[config.mk]
export PLATFORM = asap7
export DESIGN_NAME = pe_rs_row_sequencer
export DESIGN_NICKNAME = d
export VERILOG_FILES = /design/src/rtl/pe_rs_row_sequencer.sv
export SDC_FILE = /design/constraint.sdc
export NUM_CORES = 1
export LEC_CHECK = 0
export BUFFER_PORTS_ARGS = -buffer_cell BUFx3_ASAP7_75t_R
export CELL_PAD_IN_SITES_DETAIL_PLACEMENT = 0
export CELL_PAD_IN_SITES_GLOBAL_PLACEMENT = 1
export CORE_MARGIN = 1
export CORE_UTILIZATION = 45
export CORNER = TC
export CTS_CLUSTER_DIAMETER = 20
export CTS_CLUSTER_SIZE = 25
export DETAILED_ROUTE_END_ITERATION = 8
export GPL_TIMING_DRIVEN = 0
export PLACE_DENSITY = 0.95
export RECOVER_POWER = 100
export SETUP_SLACK_MARGIN = 10.0
export SYNTH_ARGS = -nofsm -noshare
export SYNTH_HDL_FRONTEND = slang
export SYNTH_SLANG_ARGS = --single-unit
[constraint.sdc]
# times in ps, capacitances in fF
create_clock -name clk_i -period 500 [get_ports clk_i]
set_input_delay 50 -clock clk_i [delete_from_list [all_inputs] [get_ports clk_i]]
set_output_delay 50 -clock clk_i [all_outputs]
set_load 3 [all_outputs]
[src/rtl/pe_rs_row_sequencer.sv]
// Row-stationary sequencer: feeds one PE 3 taps, a sliding ifmap window and psums; collects row_len-2 results.
// Latency: one PE calculation (start + 5 cycles) per output, plus one cycle per handshake step.
// Backpressure: inputs stall the FSM indefinitely; a full output buffer holds off the next pe_start_o.
module pe_rs_row_sequencer #(
    parameter int MAX_ROW_LEN = 32,
    parameter int CNT_W       = 6,
    parameter int WAIT_MAX    = 15
) (
    input  logic             clk_i,
    input  logic             rstn_i,
    input  logic             go_i,
    input  logic [CNT_W-1:0] row_len_i,
    output logic             busy_o,
    output logic             done_o,
    output logic             err_o,
    input  logic             filt_valid_i,
    output logic             filt_ready_o,
    input  logic [7:0]       filt_data_i,
    input  logic             ifmap_valid_i,
    output logic             ifmap_ready_o,
    input  logic [7:0]       ifmap_data_i,
    input  logic             psum_in_valid_i,
    output logic             psum_in_ready_o,
    input  logic [9:0]       psum_in_data_i,
    output logic [7:0]       pe_filter_o,
    output logic [7:0]       pe_ifmap_o,
    output logic             pe_read_filter_o,
    output logic             pe_read_ifmap_o,
    output logic             pe_mode_o,
    output logic             pe_start_o,
    output logic             pe_end_os_o,
    output logic [9:0]       pe_psum_o,
    input  logic [9:0]       pe_psum_i,
    input  logic             pe_psum_valid_i,
    output logic             out_valid_o,
    input  logic             out_ready_i,
    output logic [9:0]       out_data_o
);
    localparam int WD_W = $clog2(WAIT_MAX + 1);
    localparam logic [CNT_W-1:0] MAX_LEN = CNT_W'(MAX_ROW_LEN);

    localparam logic [3:0] S_IDLE     = 4'd0;
    localparam logic [3:0] S_LOAD_FILT = 4'd1;
    localparam logic [3:0] S_PRIME    = 4'd2;
    localparam logic [3:0] S_GET_PSUM = 4'd3;
    localparam logic [3:0] S_HOLD     = 4'd4;
    localparam logic [3:0] S_START    = 4'd5;
    localparam logic [3:0] S_WAIT     = 4'd6;
    localparam logic [3:0] S_SLIDE    = 4'd7;
    localparam logic [3:0] S_FINISH   = 4'd8;

    logic [3:0]       state;
    logic [CNT_W-1:0] row_len;
    logic [CNT_W-1:0] pix_cnt;
    logic [CNT_W-1:0] out_cnt;
    logic [1:0]       tap_cnt;
    logic [WD_W-1:0]  wd_cnt;
    logic [9:0]       psum_lat;
    logic [9:0]       obuf_dat;
    logic             obuf_vld;
    logic             done_q;
    logic             err_q;

    logic filt_xfer;
    logic ifmap_xfer;
    logic psum_xfer;
    logic len_bad;
    logic last_out;
    logic wd_expire;

    assign filt_ready_o    = (state == S_LOAD_FILT);
    assign ifmap_ready_o   = (state == S_PRIME) || (state == S_SLIDE);
    assign psum_in_ready_o = (state == S_GET_PSUM);

    assign filt_xfer  = filt_valid_i && filt_ready_o;
    assign ifmap_xfer = ifmap_valid_i && ifmap_ready_o;
    assign psum_xfer  = psum_in_valid_i && psum_in_ready_o;

    // Data is only forwarded while its stream can transfer, so the PE bus idles at zero.
    assign pe_filter_o      = filt_ready_o ? filt_data_i : 8'd0;
    assign pe_ifmap_o       = ifmap_ready_o ? ifmap_data_i : 8'd0;
    assign pe_read_filter_o = filt_xfer;
    assign pe_read_ifmap_o  = ifmap_xfer;
    assign pe_mode_o        = 1'b1;
    assign pe_end_os_o      = 1'b0;
    assign pe_start_o       = (state == S_START);
    assign pe_psum_o        = psum_lat;

    assign busy_o      = (state != S_IDLE);
    assign done_o      = done_q;
    assign err_o       = err_q;
    assign out_valid_o = obuf_vld;
    assign out_data_o  = obuf_dat;

    assign len_bad   = (row_len_i < CNT_W'(3)) || (row_len_i > MAX_LEN);
    assign last_out  = ((out_cnt + CNT_W'(1)) == (row_len - CNT_W'(2)));
    // wd_cnt counts cycles since the start pulse, so expiry lands exactly WAIT_MAX cycles later.
    assign wd_expire = ((wd_cnt + WD_W'(1)) == WD_W'(WAIT_MAX));

    always_ff @(posedge clk_i or negedge rstn_i) begin
        if (!rstn_i) begin
            state    <= S_IDLE;
            row_len  <= '0;
            pix_cnt  <= '0;
            out_cnt  <= '0;
            tap_cnt  <= '0;
            wd_cnt   <= '0;
            psum_lat <= '0;
            obuf_dat <= '0;
            obuf_vld <= 1'b0;
            done_q   <= 1'b0;
            err_q    <= 1'b0;
        end else begin
            done_q <= 1'b0;
            err_q  <= 1'b0;
            if (obuf_vld && out_ready_i) begin
                obuf_vld <= 1'b0;
            end
            case (state)
                S_IDLE: begin
                    if (go_i) begin
                        if (len_bad) begin
                            done_q <= 1'b1;
                            err_q  <= 1'b1;
                        end else begin
                            row_len <= row_len_i;
                            tap_cnt <= '0;
                            pix_cnt <= '0;
                            out_cnt <= '0;
                            state   <= S_LOAD_FILT;
                        end
                    end
                end
                S_LOAD_FILT: begin
                    if (filt_xfer) begin
                        tap_cnt <= tap_cnt + 2'd1;
                        if (tap_cnt == 2'd2) begin
                            state <= S_PRIME;
                        end
                    end
                end
                S_PRIME: begin
                    if (ifmap_xfer) begin
                        pix_cnt <= pix_cnt + CNT_W'(1);
                        if (pix_cnt == CNT_W'(2)) begin
                            state <= S_GET_PSUM;
                        end
                    end
                end
                S_GET_PSUM: begin
                    if (psum_xfer) begin
                        psum_lat <= psum_in_data_i;
                        state    <= obuf_vld ? S_HOLD : S_START;
                    end
                end
                S_HOLD: begin
                    if (!obuf_vld) begin
                        state <= S_START;
                    end
                end
                S_START: begin
                    wd_cnt <= WD_W'(1);
                    state  <= S_WAIT;
                end
                S_WAIT: begin
                    if (pe_psum_valid_i) begin
                        obuf_vld <= 1'b1;
                        obuf_dat <= pe_psum_i;
                        out_cnt  <= out_cnt + CNT_W'(1);
                        state    <= last_out ? S_FINISH : S_SLIDE;
                    end else if (wd_expire) begin
                        done_q <= 1'b1;
                        err_q  <= 1'b1;
                        state  <= S_IDLE;
                    end else begin
                        wd_cnt <= wd_cnt + WD_W'(1);
                    end
                end
                S_SLIDE: begin
                    if (ifmap_xfer) begin
                        pix_cnt <= pix_cnt + CNT_W'(1);
                        state   <= S_GET_PSUM;
                    end
                end
                S_FINISH: begin
                    if (!obuf_vld) begin
                        done_q <= 1'b1;
                        state  <= S_IDLE;
                    end
                end
                default: state <= S_IDLE;
            endcase
        end
    end
endmodule

Word level (Yosys, flattened, before mapping) --
Cells that the tools add are included. Widths: inputs -> output; s select.
Cells by class: $add $sub $neg 5, $lt $le $gt $ge 2, eq/ne operators 27, multiplexer cells 40, bitwise gates (word level) 1, reductions and logical operators 21
Operators with widths (count):
- $mux 4 | 15
- $pmux 4 s9 | 1
- $mux 6 | 4
- $pmux 6 s2 | 2
- $ne 2x2->1 const B | 9
- $eq 4x3->1 const B | 4
- $mux 8 | 2
- $add 6x1->6 const B | 2
- $reduce_and 4->1 | 3
- $reduce_and 11->1 | 1
- $ne 2x1->1 const B | 5
- $mux 1 | 9
- $eq 4x2->1 const B | 2
- $eq 4x4->1 const B | 2
- $pmux 4 s2 | 1
- $reduce_bool 2->1 | 4
- $eq 6x2->1 const B | 1
- $eq 6x6->1 | 1
- $gt 6x6->1 const B | 1
- $lt 6x2->1 const B | 1
- $mux 2 | 3
- $reduce_and 3->1 | 2
- $sub 6x2->6 const B | 1
- $add 4x1->4 const B | 1
- other kinds (14) | 19
Word-level totals: bits in registers 51, input bits 50, logic and storage cells 107

Logic depth before layout (Yosys ltp) --
Gate-level depths: netlist of run 1.
depth in word-level cells 5, gate-level depth with buffers 8

Least setup slack after synthesis of run 1 --
No wires, ideal clock.
path kind flip-flop to flip-flop, from register state[0], to register row_len[2], library setup time 18.8 ps, arrival 269.2 ps, data required time 481.2 ps, path slack 212.0 ps, stages on the path, launching flop included 9, path buffers 3, period minus slack after synthesis 288.0 ps, cell sequence DFFASRHQNx1 BUFx6f AND4x2 NAND2x1 OR3x1 BUFx3 BUFx3 NAND2x1 OA21x2
On the way: longest elaborated chain between the ends 2
Ends and longest elaborated chain:
- start, declared | RTL line 52 | logic [3:0] state;
- start signal, assigned | RTL line 153 | state <= obuf_vld ? S_HOLD : S_START;
- start signal, assigned | RTL line 170 | state <= last_out ? S_FINISH : S_SLIDE;
- $logic_not 4->1 | RTL line 119 | case (state)
- $reduce_and 3->1 (no source line)
- end signal, assigned | RTL line 126 | row_len <= row_len_i;
- end, declared | RTL line 53 | logic [CNT_W-1:0] row_len;
No other way between the ends. A chain may end at the register's enable or synchronous reset.

Worst setup path after layout of run 1 --
from register state[1], to output port pe_read_ifmap_o
On the way: longest elaborated chain between the ends 3
Ends and longest elaborated chain:
- $eq 4x2->1 or $eq 4x3->1 (tied branches) | RTL line 72 | assign ifmap_ready_o = (state == S_PRIME) || (state == S_SLIDE);
- $logic_or 1x1->1 (*) | RTL line 72
- $logic_and 1x1->1 (*) | RTL line 76 | assign ifmap_xfer = ifmap_valid_i && ifmap_ready_o;
- end, declared | RTL line 28 | output logic pe_read_ifmap_o,
Mark *: on every way between the ends. The rest lies on a longest branch, timed or not.

==> impl_summary.md, run 1 <==
Finish
The number of antenna repair diodes is 0. Leaving out fill and tap cells, the most frequent cells in the layout are BUFx2_ASAP7_75t_R, TIEHIx1_ASAP7_75t_R, DFFASRHQNx1_ASAP7_75t_R. Once layout is done, the placed cells without fillers occupy 56.6 µm². Of the cells placed in the final design, the portion with a size suffix greater than 1 is 0.389. The final net count is 527. The synthesis-to-layout area growth is 29.3%. Leaving out fill and tap cells, the most frequent cell in the layout is BUFx2_ASAP7_75t_R. The fill cell total of the finished layout is 587.

Timing
The period utilization is 0.763. The final max-slew violation count is 0. The final number of hold-violating endpoints came to 0. Across all setup checks in the final design, the least slack found is between 100 and 150 ps.

Setup repair after global routing left no endpoint under its margin. The worst clock skew is 6.83 ps. The clock period minus final worst setup slack is 382 ps. In the final timing run, aggregate negative setup slack is 0 ps. The maximum operating frequency is 2.62 GHz.

The count of final setup violators is 0. The worst-margin pin slew is 231 ps. The headroom to the max-slew limit is 0.279.

Job
The tool flagged a number of max-cap violations equal to 0.

Floorplan
The starting density of the core is 0.458. The die span in y is 11.9 µm. In this run the standard cell core region covers 95.5 µm². Pin placement for this block handled 98 I/O pins.

The floorplan step defined a die boundary enclosing ~140 µm². The initialized floorplan defines 36 standard-cell rows. Measured along the x axis, the die boundary spans 11.9 µm.

Synthesis
The main combinational cell family by area after synthesis is simple AND/OR/NAND/NOR gates. Of the total synthesized cell area, the portion taken by AND, OR, NAND and NOR gates is 0.240. The predominant post-synthesis flop cell is DFFASRHQNx1_ASAP7_75t_R. After synthesis the cells add up to approximately 44 µm². The fraction of synthesized cell area in xor and xnor cells is 0.0563. The register area share after synthesis is 0.442. The fraction of registers with async set or reset after synthesis is 1.00.

The synthesized-area fraction occupied by ao, oa, aoi and oai cells is 0.176. The synthesized netlist contains 38 unique library cells. The post-synthesis register bit count is just over 50.

The warning count from the yosys run is 1. Synthesis handed over a netlist of 320 instances. The per-instance average area after synthesis is 0.137 µm².

Of the total synthesized cell area, the portion taken by full adders, half adders and majority gates is 0.

Worst setup path
The highest fanout seen on the critical path is 10. In this run the number of cells on the critical path is 6. The critical path start-end classification is reg2out. The cell family contributing the most delay on the critical path is buffers and inverters. The startpoint kind of the worst setup timing path is a flip-flop. Measured in cells, the most critical reg-to-reg path has a length of 8. STA classifies the critical path endpoint as an output pin. The sum of buffers and inverters on the critical path is 4. Data on the critical path arrives at its endpoint at between 300 and 400 ps. Following the worst setup path forward leads to its endpoint at pe_read_ifmap_o. On the worst path, the slowest cell contributes a delay of 65 ps. The capture point of the worst reg-to-reg path is row_len[2]. The worst-path cell with the longest stage delay is DFFASRHQNx1_ASAP7_75t_R. The source of the worst register-to-register timing path is state[0]. The data required time at the worst endpoint is 450 ps. The signal on the critical path passes through BUFx2 > INVx1 > AND3x1 > NAND2x1 > INVx1 > BUFx2. Tracing the worst setup path back leads to its startpoint at state[1]. The worst reg-to-reg setup slack is 156 ps.

Run status
The run finished with clean final reports.

Detailed routing
In the detailed route, the total length drawn on M4 is 86 µm. The number of remaining DRC errors is 0. The wire length on M3 is 432 µm. The total iterations of the first detailed-routing run is 3. Once detail routing completed, the nets flagged for antenna violations numbered 0.

The routed wire length per instance is 1.63 µm. The per-cell via count in the routed design is 6.18. For this block, wires on M2 add up to 312 µm. In this run, the number of DRC markers left after iteration 0 of detailed routing was 74. For this block, the routed nets add up to 899 µm of wire. The total number of vias is between 3000 and 4000.

Placed design
At the end of routability-driven placement, the weighted congestion stood at 0.566. In this run the cell area measured after placement is 56.4 µm². Input and output buffers added on the ports amount to 95. The setup slack after placement is about 200 ps. The HPWL after detailed placement is around 700 µm.

Clock tree
The clock passes through at most 2 buffers. The tree is rooted in a BUFx2_ASAP7_75t_R. The CTS tree is built.

The number of cells upsized or downsized after cts is 0. In this run the post-CTS setup repair buffer count came out at 0. Clock-pin slew was measured on the worst setup and hold paths at 52 ps. The count of hold-fix buffers inserted at cts is 1. The number of sinks on the clock net is 51.

At the later pin of the worst-skew pair, clock insertion delay measures 61 ps. The number of H-tree levels is 2. In this run, CTS created clock tree buffers numbering 5.

Pwr
The switching power is ~280 µW. The internal portion of the total power is 389 µW. The power share of the combinational group is 0.587. Of the total power, the clock network draws 0.084. The total power draw is 667 µW.

The power per cell area is 11800 mW/mm². Of the total power, registers draw 0.329. For this design the static power due to leakage is 0.0414 µW. VDD sags by at most 3480 µV. The net switching fraction of the power is 0.416.

Worst hold path
The tightest min-delay check is of the in2reg type.

Global routing
The via count of the first global-routing pass was 3339. Global routing finished with a remaining overflow of 0. In the global route stage, overall resource usage came out at 0.0796. Entering global routing, the biggest net connects 52 pins. The first global-routing pass estimated 1470 µm of wire.
==> registers in the layout (all words and copies together) (netlist names) <==
register     cells
pix_cnt          6
tap_cnt          2
state            4
row_len          6
out_cnt          6
out_valid_o      1
done_o           1
pe_psum_o       10
wd_cnt           4
out_data_o      10
err_o            1
==> area by class of cell <==
class | count | area (µm²) | share of cell area
plain buffers | 17 | 1.39 | 0.0245
multi-input cells | 203 | 20.6 | 0.365
flip-flops and latches | 51 | 19.3 | 0.342
inverters | 47 | 2.06 | 0.0363
well taps | 72 | 2.10 | 0.0371
tie cells | 53 | 2.32 | 0.0410
repair buffers | 99 | 7.93 | 0.140
clock inverters | 3 | 0.481 | 0.00850
clock buffers | 5 | 0.365 | 0.00644
==> worst register-to-register path, delay by kind of cell, from the launching register on <==
family,cells,stage delay (ps)
simple gates,4,122
buf+inv,3,111
flops,1,74
compound gates,1,24
==> synth_stat cells (5+ instances only) <==
master / number / area, µm²
AND2x2_ASAP7_75t_R: 23 / 2.01
AND3x1_ASAP7_75t_R: 32 / 2.80
AND4x1_ASAP7_75t_R: 5 / 0.510
AO21x1_ASAP7_75t_R: 37 / 3.24
BUFx2_ASAP7_75t_R: 10 / 0.729
DFFASRHQNx1_ASAP7_75t_R: 51 / 19.3
INVx1_ASAP7_75t_R: 46 / 2.01
NAND2x1_ASAP7_75t_R: 19 / 1.66
OA21x2_ASAP7_75t_R: 15 / 1.53
OAI21x1_ASAP7_75t_R: 6 / 0.700
OR2x2_ASAP7_75t_R: 8 / 0.700
OR3x1_ASAP7_75t_R: 12 / 1.05
XNOR2x2_ASAP7_75t_R: 7 / 1.12
==> logic make-up after synthesis <==
family                    count (synthesis)
AOI/OAI and AO/OA                        73
xor gates and xnor gates                 15
buffers and inverters                    64
DFF                                      51
other                                     2
and+or+nand+nor                         115
==> per-layer routing <==
metal | share of wire | GRT usage | vias up
M3 | 0.48 | 0.161 | 218
M1 | - | - | 1314
M6 | 0 | 0 | 0
M5 | 0.075 | 0.0286 | 0
M4 | 0.096 | 0.0259 | 61
M7 | 0 | 0 | -
M2 | 0.35 | 0.174 | 1807
==> power by group through the flow <==
stage          clock network [µW]  registers, µW  logic (µW)
6_report                     56.3            219         391
2_1_floorplan                   0            219         316
5_1_grt                      60.3            223         410
4_1_cts                      57.4            220         416
3_3_place_gp                    0            223         410
3_5_place_dp                    0            224         415
==> through the flow <==
stage	instances	utilization	hold slack, ps
2_1_floorplan	371	-	28.8
3_3_place_gp	538	0.591	62.7
3_5_place_dp	538	0.591	63.0
4_1_cts	547	0.600	0.604
5_1_grt	550	0.592	0.948
6_report	550	0.592	4.68
==> how the worst min path moves through the flow <==
stage	from	end	slack (ps)	cells past startpoint
2_1_floorplan	rstn_i	done_o	29	0
3_3_place_gp	out_ready_i	out_valid_o	63	2
3_5_place_dp	out_ready_i	out_valid_o	63	2
4_1_cts	row_len_i[2]	row_len[2]	0.6	2
5_1_grt	row_len_i[0]	row_len[0]	0.9	2
6_report	out_ready_i	out_valid_o	5	3
Note: power is estimated with default switching activity, not from simulation.
==> run 2, diff against run 1 <==
--- a/config.mk
+++ b/config.mk
@@ -9,13 +9,13 @@
 export CELL_PAD_IN_SITES_DETAIL_PLACEMENT = 0
 export CELL_PAD_IN_SITES_GLOBAL_PLACEMENT = 1
 export CORE_MARGIN = 1
-export CORE_UTILIZATION = 45
+export CORE_UTILIZATION = 41
 export CORNER = TC
 export CTS_CLUSTER_DIAMETER = 20
 export CTS_CLUSTER_SIZE = 25
 export DETAILED_ROUTE_END_ITERATION = 8
 export GPL_TIMING_DRIVEN = 0
-export PLACE_DENSITY = 0.95
+export PLACE_DENSITY = 0.93
 export RECOVER_POWER = 100
 export SETUP_SLACK_MARGIN = 10.0
 export SYNTH_ARGS = -nofsm -noshare
==> constraint.sdc (replaced) <==
# times in ps, capacitances in fF
create_clock -name clk_i -period 380 [get_ports clk_i]
set_input_delay 38 -clock clk_i [delete_from_list [all_inputs] [get_ports clk_i]]
set_output_delay 38 -clock clk_i [all_outputs]
set_load 3 [all_outputs]
==> impl_summary.md, run 2 (same netlist as run 1, synthesis figures left out) <==
Run status
The flow ran to the end, and the final reports show no timing, DRC or antenna violations.

Floorplan
The die footprint is 152 µm² (+8.1%). The die span in y is 12.3 µm (+4.0%). The placement row count is 37 (+2.8%).

The number of placed I/O pins was 98 (unchanged). The starting density of the core was 0.427 (-0.0312). The area inside the core boundary is 102 µm² (+7.3%). The horizontal die dimension came to 12.3 µm (+4.0%).

Placed design
The number of placed instances, taps included is 540 (+0.37%). The count of input and output buffers is 95 (unchanged). The half-perimeter wire length after detailed placement is 714 µm (+0.58%). The final RePlAce weighted congestion is 0.544 (-3.9%).

Worst setup path
For this design, the slowest cell found on the critical path is DFFASRHQNx1_ASAP7_75t_R. The highest fanout seen on the critical path is 10 (unchanged). The depth of the worst register-to-register path is 8 (unchanged). By startpoint and endpoint, the worst setup path is classified as reg2out. The sum of buffers and inverters on the critical path came to 4 (unchanged). The delay of the slowest critical-path stage was 75 ps (+10 ps). The signal on the critical path passes through BUFx2 > INVx1 > AND3x1 > BUFx2 > AND2x2 > BUFx2. The worst register-to-register path begins at state[0]. The data required time at the worst endpoint is 342 ps (-108 ps). STA classifies the critical path endpoint as an output pin.

The endpoint arrival time on the critical path is 319 ps (-12 ps). The capture point of the worst reg-to-reg path is row_len[2]. The startpoint kind of the worst setup timing path is a flip-flop. By instance count, the cell type seen most on the critical path is BUFx2_ASAP7_75t_R.

The worst reg-to-reg setup slack came to 41 ps (-115 ps). Broken down by cell family, the worst path's largest delay share belongs to buffers and inverters.

Worst hold path
The worst hold path stage count is 3 (unchanged). In this run the most critical hold path is launched from row_len_i[1]. The class of the tightest hold or removal check is in2reg. The worst hold path endpoint is row_len[1].

Clock tree
The root buffer cell is BUFx2_ASAP7_75t_R. The later-pin clock latency in the skew report is 63 ps (+2 ps). The number of buffers inserted by post-CTS setup repair was 0 (unchanged). The number of H-tree levels came to 2 (unchanged). The CTS tree is built. The number of buffers inserted during clock tree synthesis is 5 (unchanged). The number of sinks on the clock net is 51 (unchanged). The buffer depth of the longest clock path is 2 (unchanged). The clock-pin slew of the registers on the worst-case setup and hold paths is 52 ps (about the same).

Finish
In the layout the commonest cells are BUFx2_ASAP7_75t_R, BUFx3_ASAP7_75t_R, TIEHIx1_ASAP7_75t_R. The most frequent standard cell in the layout excluding fill and tap cells is BUFx2_ASAP7_75t_R. The core utilization of the finished layout is 0.572 (-0.0208). The number of antenna repair diodes is 0 (unchanged).

The number of standard cells in the layout, taps in and fillers out is 576 (+4.7%). From synthesis to final layout, the design area changed by 33.8%. The layout cell share with drive strength beyond 1 is 0.420 (+0.0312). The final net count came to 551 (+4.6%).

Global routing
The overflow left after global routing was 0 (unchanged). The maximum number of pins on one net before global-route repair was 52 (unchanged). The global-route wire length before repair is 1520 µm (+2.8%).

The via count of the first global-routing pass is 3385 (+1.4%). The overall global routing resource usage is 0.0742 (-0.00533).

Job
The count of maximum capacitance violations is 0 (unchanged).

Detailed routing
The number of antenna-violating nets in the routed design came to 0 (unchanged). The number of DRC markers after the initial detailed-route iteration is 68 (-8.1%). The routed wire length per instance was 1.60 µm (-2.0%). The total number of vias is 3409 (+0.26%). The wire length reported by the detailed router came to 923 µm (+2.7%). The total iterations of the first detailed-routing run is 3 (unchanged). The per-cell via count in the routed design was 5.92 (-4.3%). The number of remaining DRC errors is 0 (unchanged).

Pwr
The leakage power figure is 0.0434 µW (+4.8%). The total power draw is 890 µW (+34%). The highest ir drop seen on vdd is 5370 µV (+54%). The power per cell area was 15200 mW/mm² (+29%).

Timing
The headroom to the max-slew limit was 0.289 (+0.0107). The worst clock skew is 8.96 ps (+2.13 ps). The final total negative setup slack is 0 ps (unchanged). Of the available clock period, the critical path in the final layout requires 0.941.

The maximum operating frequency is ~2.8 GHz. The worst-margin pin slew is 227 ps (-3.43 ps). The final max-slew violation count is 0 (unchanged). The tightest hold margin came to 4.96 ps (+0.282 ps).

The clock period minus final worst setup slack is about 360 ps. The final number of hold-violating endpoints is 0 (unchanged). Setup repair after global routing left no endpoint under its margin. The count of final setup violators is 0 (unchanged).
run 2: worst max path at each step:
stage                           end  slack [ps]  depth (start not counted)     start
floorplan                row_len[2]          92                          8  state[0]
global placement         row_len[2]          80                          8  state[0]
detailed placement       row_len[2]          79                          8  state[0]
CTS                 pe_read_ifmap_o          21                          5  state[3]
global route         pe_filter_o[4]          10                          6  state[0]
finish               pe_filter_o[6]          23                          6  state[0]
run 2: layer usage:
metal  share of wire  vias up  GRT usage  wire length [µm]
M1                 -     1360          -                 -
M2              0.38     1829      0.171               352
M3              0.48      179      0.151               439
M4              0.11       41     0.0220                98
M5             0.036        0     0.0183                33
M6                 0        0          0                 0
M7                 0        -          0                 0
run 2: final cells by class:
class | instances | area, µm²
buffer | 17 | 1.39
inverter | 47 | 2.06
multi-input combinational | 203 | 20.7
clock inverter | 3 | 0.539
fill | 574 | 43.9
clock buffer | 5 | 0.365
timing repair buffer | 123 | 9.75
tap | 74 | 2.16
tie | 53 | 2.32
sequential | 51 | 19.3
run 2: what timing repair did:
| item | CTS | global route |
|---|---|---|
| endpoints found under the setup margin | 0 | 1 |
| resized for setup | 0 | 1 |
| hold buffers | 28 | 0 |
| endpoints found under the hold margin | 58 | 0 |
run 2: worst register-to-register path, stage by stage (launching register included):
cell and delay, ps:
DFFASRHQNx1_ASAP7_75t_R 73, BUFx2_ASAP7_75t_R 37, AND4x1_ASAP7_75t_R 52, NAND2x1_ASAP7_75t_R 20
OR3x1_ASAP7_75t_R 32, BUFx2_ASAP7_75t_R 31, BUFx2_ASAP7_75t_R 40, NAND2x1_ASAP7_75t_R 18
OA21x2_ASAP7_75t_R 24
run 2: through the flow:
stage	setup WS [ps]	area [µm²]
2_1_floorplan	92.0	46.0
3_3_place_gp	79.9	56.5
3_5_place_dp	79.3	56.5
4_1_cts	20.6	59.4
5_1_grt	9.64	58.6
6_report	22.6	58.6
run 2: report_power, final:
group	leakage, µW	internal [µW]	switching (µW)
Combinational	0.0341	261	265
Clock	0.000765	19.5	57.8
Sequential	0.00853	238	49.4
Total	0.0434	519	372
==> run 3, diff against run 2 <==
==> constraint.sdc (replaced) <==
# times in ps, capacitances in fF
create_clock -name clk_i -period 340 [get_ports clk_i]
set_input_delay 68 -clock clk_i [delete_from_list [all_inputs] [get_ports clk_i]]
set_output_delay 68 -clock clk_i [all_outputs]
set_load 3 [all_outputs]
==> impl_summary.md, run 3 (same netlist as run 1, synthesis figures left out) <==
Floorplan
The area inside the core boundary came to 102 µm² (unchanged). The placement row count came to 37 (unchanged). The number of placed I/O pins came to 98 (unchanged). The starting density of the core was 0.427 (unchanged). The die footprint is 152 µm² (unchanged). The horizontal die dimension is 12.3 µm (unchanged). The die span in y is 12.3 µm (unchanged).

Worst setup path
The depth of the worst register-to-register path is 10 (+2). The endpoint identified for the worst register-to-register timing path is state[0]. The category of cells accounting for the largest share of critical-path delay is flip-flops. The worst setup path is captured at an output pin. The endpoint arrival time on the critical path is 272 ps (-47 ps).

The launch point of the worst path is state[0]. The path length in cells of the critical path is 6 (unchanged). Among all stages on the critical path, the largest delay is contributed by DFFASRHQNx1_ASAP7_75t_R. The delay of the slowest critical-path stage was 74 ps (about the same).

Among the stages of the critical path, the cell type that occurs most often is BUFx6f_ASAP7_75t_R. The worst register-to-register path begins at state[1]. The critical path goes through BUFx3 > XNOR2x1 > AND3x4 > BUFx6f > AND2x2 > BUFx6f. Following the worst setup path forward leads to its endpoint at pe_ifmap_o[4]. The startpoint kind of the worst setup timing path is a flip-flop. The highest fanout seen on the critical path came to 4 (-6). The sum of buffers and inverters on the critical path is 3 (-1). The worst reg-to-reg setup slack is 11 ps (-30 ps). The data required time at the worst endpoint was 272 ps (-70 ps). The critical path start-end classification is reg2out.

Timing
The worst-margin pin slew is 232 ps (+4.96 ps). The count of final setup violators is 2 (+2). The headroom to the max-slew limit came to 0.274 (-0.0155). The final max-slew violation count is 0 (unchanged). Static timing analysis puts the maximum clock frequency at 2.94 GHz. Setup repair after global routing could not meet its margin everywhere.

The worst clock skew is 8.38 ps (-0.585 ps). The clock period minus final worst setup slack is 340 ps. The post-route worst setup slack came to -0.366 ps (-22.9 ps). The final number of hold-violating endpoints is 0 (unchanged). The period utilization is 1.00. The final total negative setup slack came to -0.539 ps (-0.539 ps).

Finish
The most frequent standard cell in the layout excluding fill and tap cells is BUFx3_ASAP7_75t_R. The layout cell share with drive strength beyond 1 is 0.436 (+0.0154). The number of standard cells in the layout, taps in and fillers out was 572 (-0.69%). The number of antenna repair diodes is 0 (unchanged). The final net count came to 547 (-0.73%).

Compared with the post-synthesis result, the final layout area differs by 42.6%. The library cells used most frequently in the layout, excluding fill and tap cells, are BUFx3_ASAP7_75t_R, TIEHIx1_ASAP7_75t_R, DFFASRHQNx1_ASAP7_75t_R.

Clock tree
The number of H-tree levels is 2 (unchanged). The later-pin clock latency in the skew report is 62 ps (about the same). TritonCTS built the clock tree. The count of hold-fix buffers inserted at cts came to 0 (-100%). In this run the clock root is driven by a BUFx2_ASAP7_75t_R.

The number of buffers inserted during clock tree synthesis is 5 (unchanged). The buffer depth of the longest clock path was 2 (unchanged). The clock-pin slew of the registers on the worst-case setup and hold paths is 52 ps (about the same). The number of sinks on the clock net is 51 (unchanged).

Job
The count of maximum capacitance violations is 0 (unchanged).

Pwr
The power per cell area was 18600 mW/mm² (+22%). The leakage power figure is 0.0536 µW (+23%). The total power draw came to 1160 µW (+31%).

The highest ir drop seen on vdd was 8190 µV (+52%).

Global routing
The via count of the first global-routing pass came to 3413 (+0.83%). The overall global routing resource usage came to 0.0778 (+0.00358). The maximum number of pins on one net before global-route repair is 52 (unchanged). The overflow left after global routing is 0 (unchanged). The global-route wire length before repair is 1570 µm (+3.6%).

Run status
The run finished, with violations left. The final reports fail on setup timing.

Detailed routing
The number of DRC markers after the initial detailed-route iteration came to 69 (+1.5%). The total iterations of the first detailed-routing run came to 3 (unchanged). The total number of vias was 3444 (+1.0%). The wire length reported by the detailed router came to 980 µm (+6.2%). The routed wire length per instance came to 1.71 µm (+6.9%). The number of antenna-violating nets in the routed design was 0 (unchanged). The per-cell via count in the routed design is 6.02 (+1.7%). The number of remaining DRC errors came to 0 (unchanged).

Worst hold path
The class of the tightest hold or removal check is in2reg.

Placed design
The half-perimeter wire length after detailed placement is 714 µm (unchanged). The final RePlAce weighted congestion is 0.544 (unchanged). The count of input and output buffers is 95 (unchanged). The number of placed instances, taps included was 540 (unchanged). The setup slack after placement came to 28.3 ps (-51.0 ps).
## run 3: cell types whose count changed in the layout (fill, tap and decap cells not counted), moves of 2 or more
cell / before / now
AND4x1_ASAP7_75t_R: 6 / 4
INVx2_ASAP7_75t_R: 0 / 2
INVx3_ASAP7_75t_R: 0 / 2
AND3x1_ASAP7_75t_R: 33 / 30
AND4x2_ASAP7_75t_R: 0 / 2
AND3x4_ASAP7_75t_R: 0 / 3
BUFx4f_ASAP7_75t_R: 0 / 3
INVx1_ASAP7_75t_R: 47 / 43
AND2x2_ASAP7_75t_R: 24 / 6
BUFx2_ASAP7_75t_R: 89 / 35
BUFx6f_ASAP7_75t_R: 2 / 32
BUFx3_ASAP7_75t_R: 54 / 71
AND2x4_ASAP7_75t_R: 0 / 18
## run 3: metal layers
metal	wire length, µm	GRT usage	vias to the layer above
M2	370	0.183	1846
M1	-	-	1352
M7	0	0	-
M6	0	0	0
M3	462	0.151	207
M5	45	0.0268	0
M4	102	0.0220	39
## run 3: layout make-up
type	instances	area [µm²]
plain buffers	17	1.85
clock buffers	5	0.365
inverters	47	2.14
tie cells	53	2.32
clock inverters	3	0.539
flip-flops and latches	51	19.3
multi-input cells	203	22.2
well taps	74	2.16
repair buffers	119	11.6
fillers	550	40.1
## run 3: power by group
part	leakage, µW	switching [µW]	internal [µW]
Clock	0.000765	65.0	21.8
Sequential	0.00853	55.3	266
Combinational	0.0443	334	420
Total	0.0536	454	708
## run 3: repair_timing
| action | in CTS | in global routing |
|---|---|---|
| endpoints found under the hold margin | 0 | 0 |
| endpoints found under the setup margin | 23 | 23 |
| pin swaps | 4 | 7 |
| resized for setup | 56 | 18 |
| cloned | 2 | 0 |
| setup buffers | 15 | 7 |
## run 3: how the worst min path moves through the flow
stage	from	endpoint	slack [ps]	cells past startpoint
6_report	out_ready_i	out_valid_o	7	2
3_5_place_dp	out_valid_o	out_valid_o	68	1
2_1_floorplan	rstn_i	done_o	47	0
5_1_grt	out_ready_i	out_valid_o	3	2
3_3_place_gp	out_valid_o	out_valid_o	67	1
4_1_cts	out_ready_i	out_valid_o	5	2
## run 3: per-stage QoR
stage / hold slack [ps] / cell area (µm²) / util
5_1_grt: 2.73 / 62.4 / 0.609
6_report: 6.56 / 62.4 / 0.609
2_1_floorplan: 46.8 / 46.0 / -
3_5_place_dp: 68.1 / 56.5 / 0.551
3_3_place_gp: 67.3 / 56.5 / 0.551
4_1_cts: 4.57 / 61.4 / 0.599
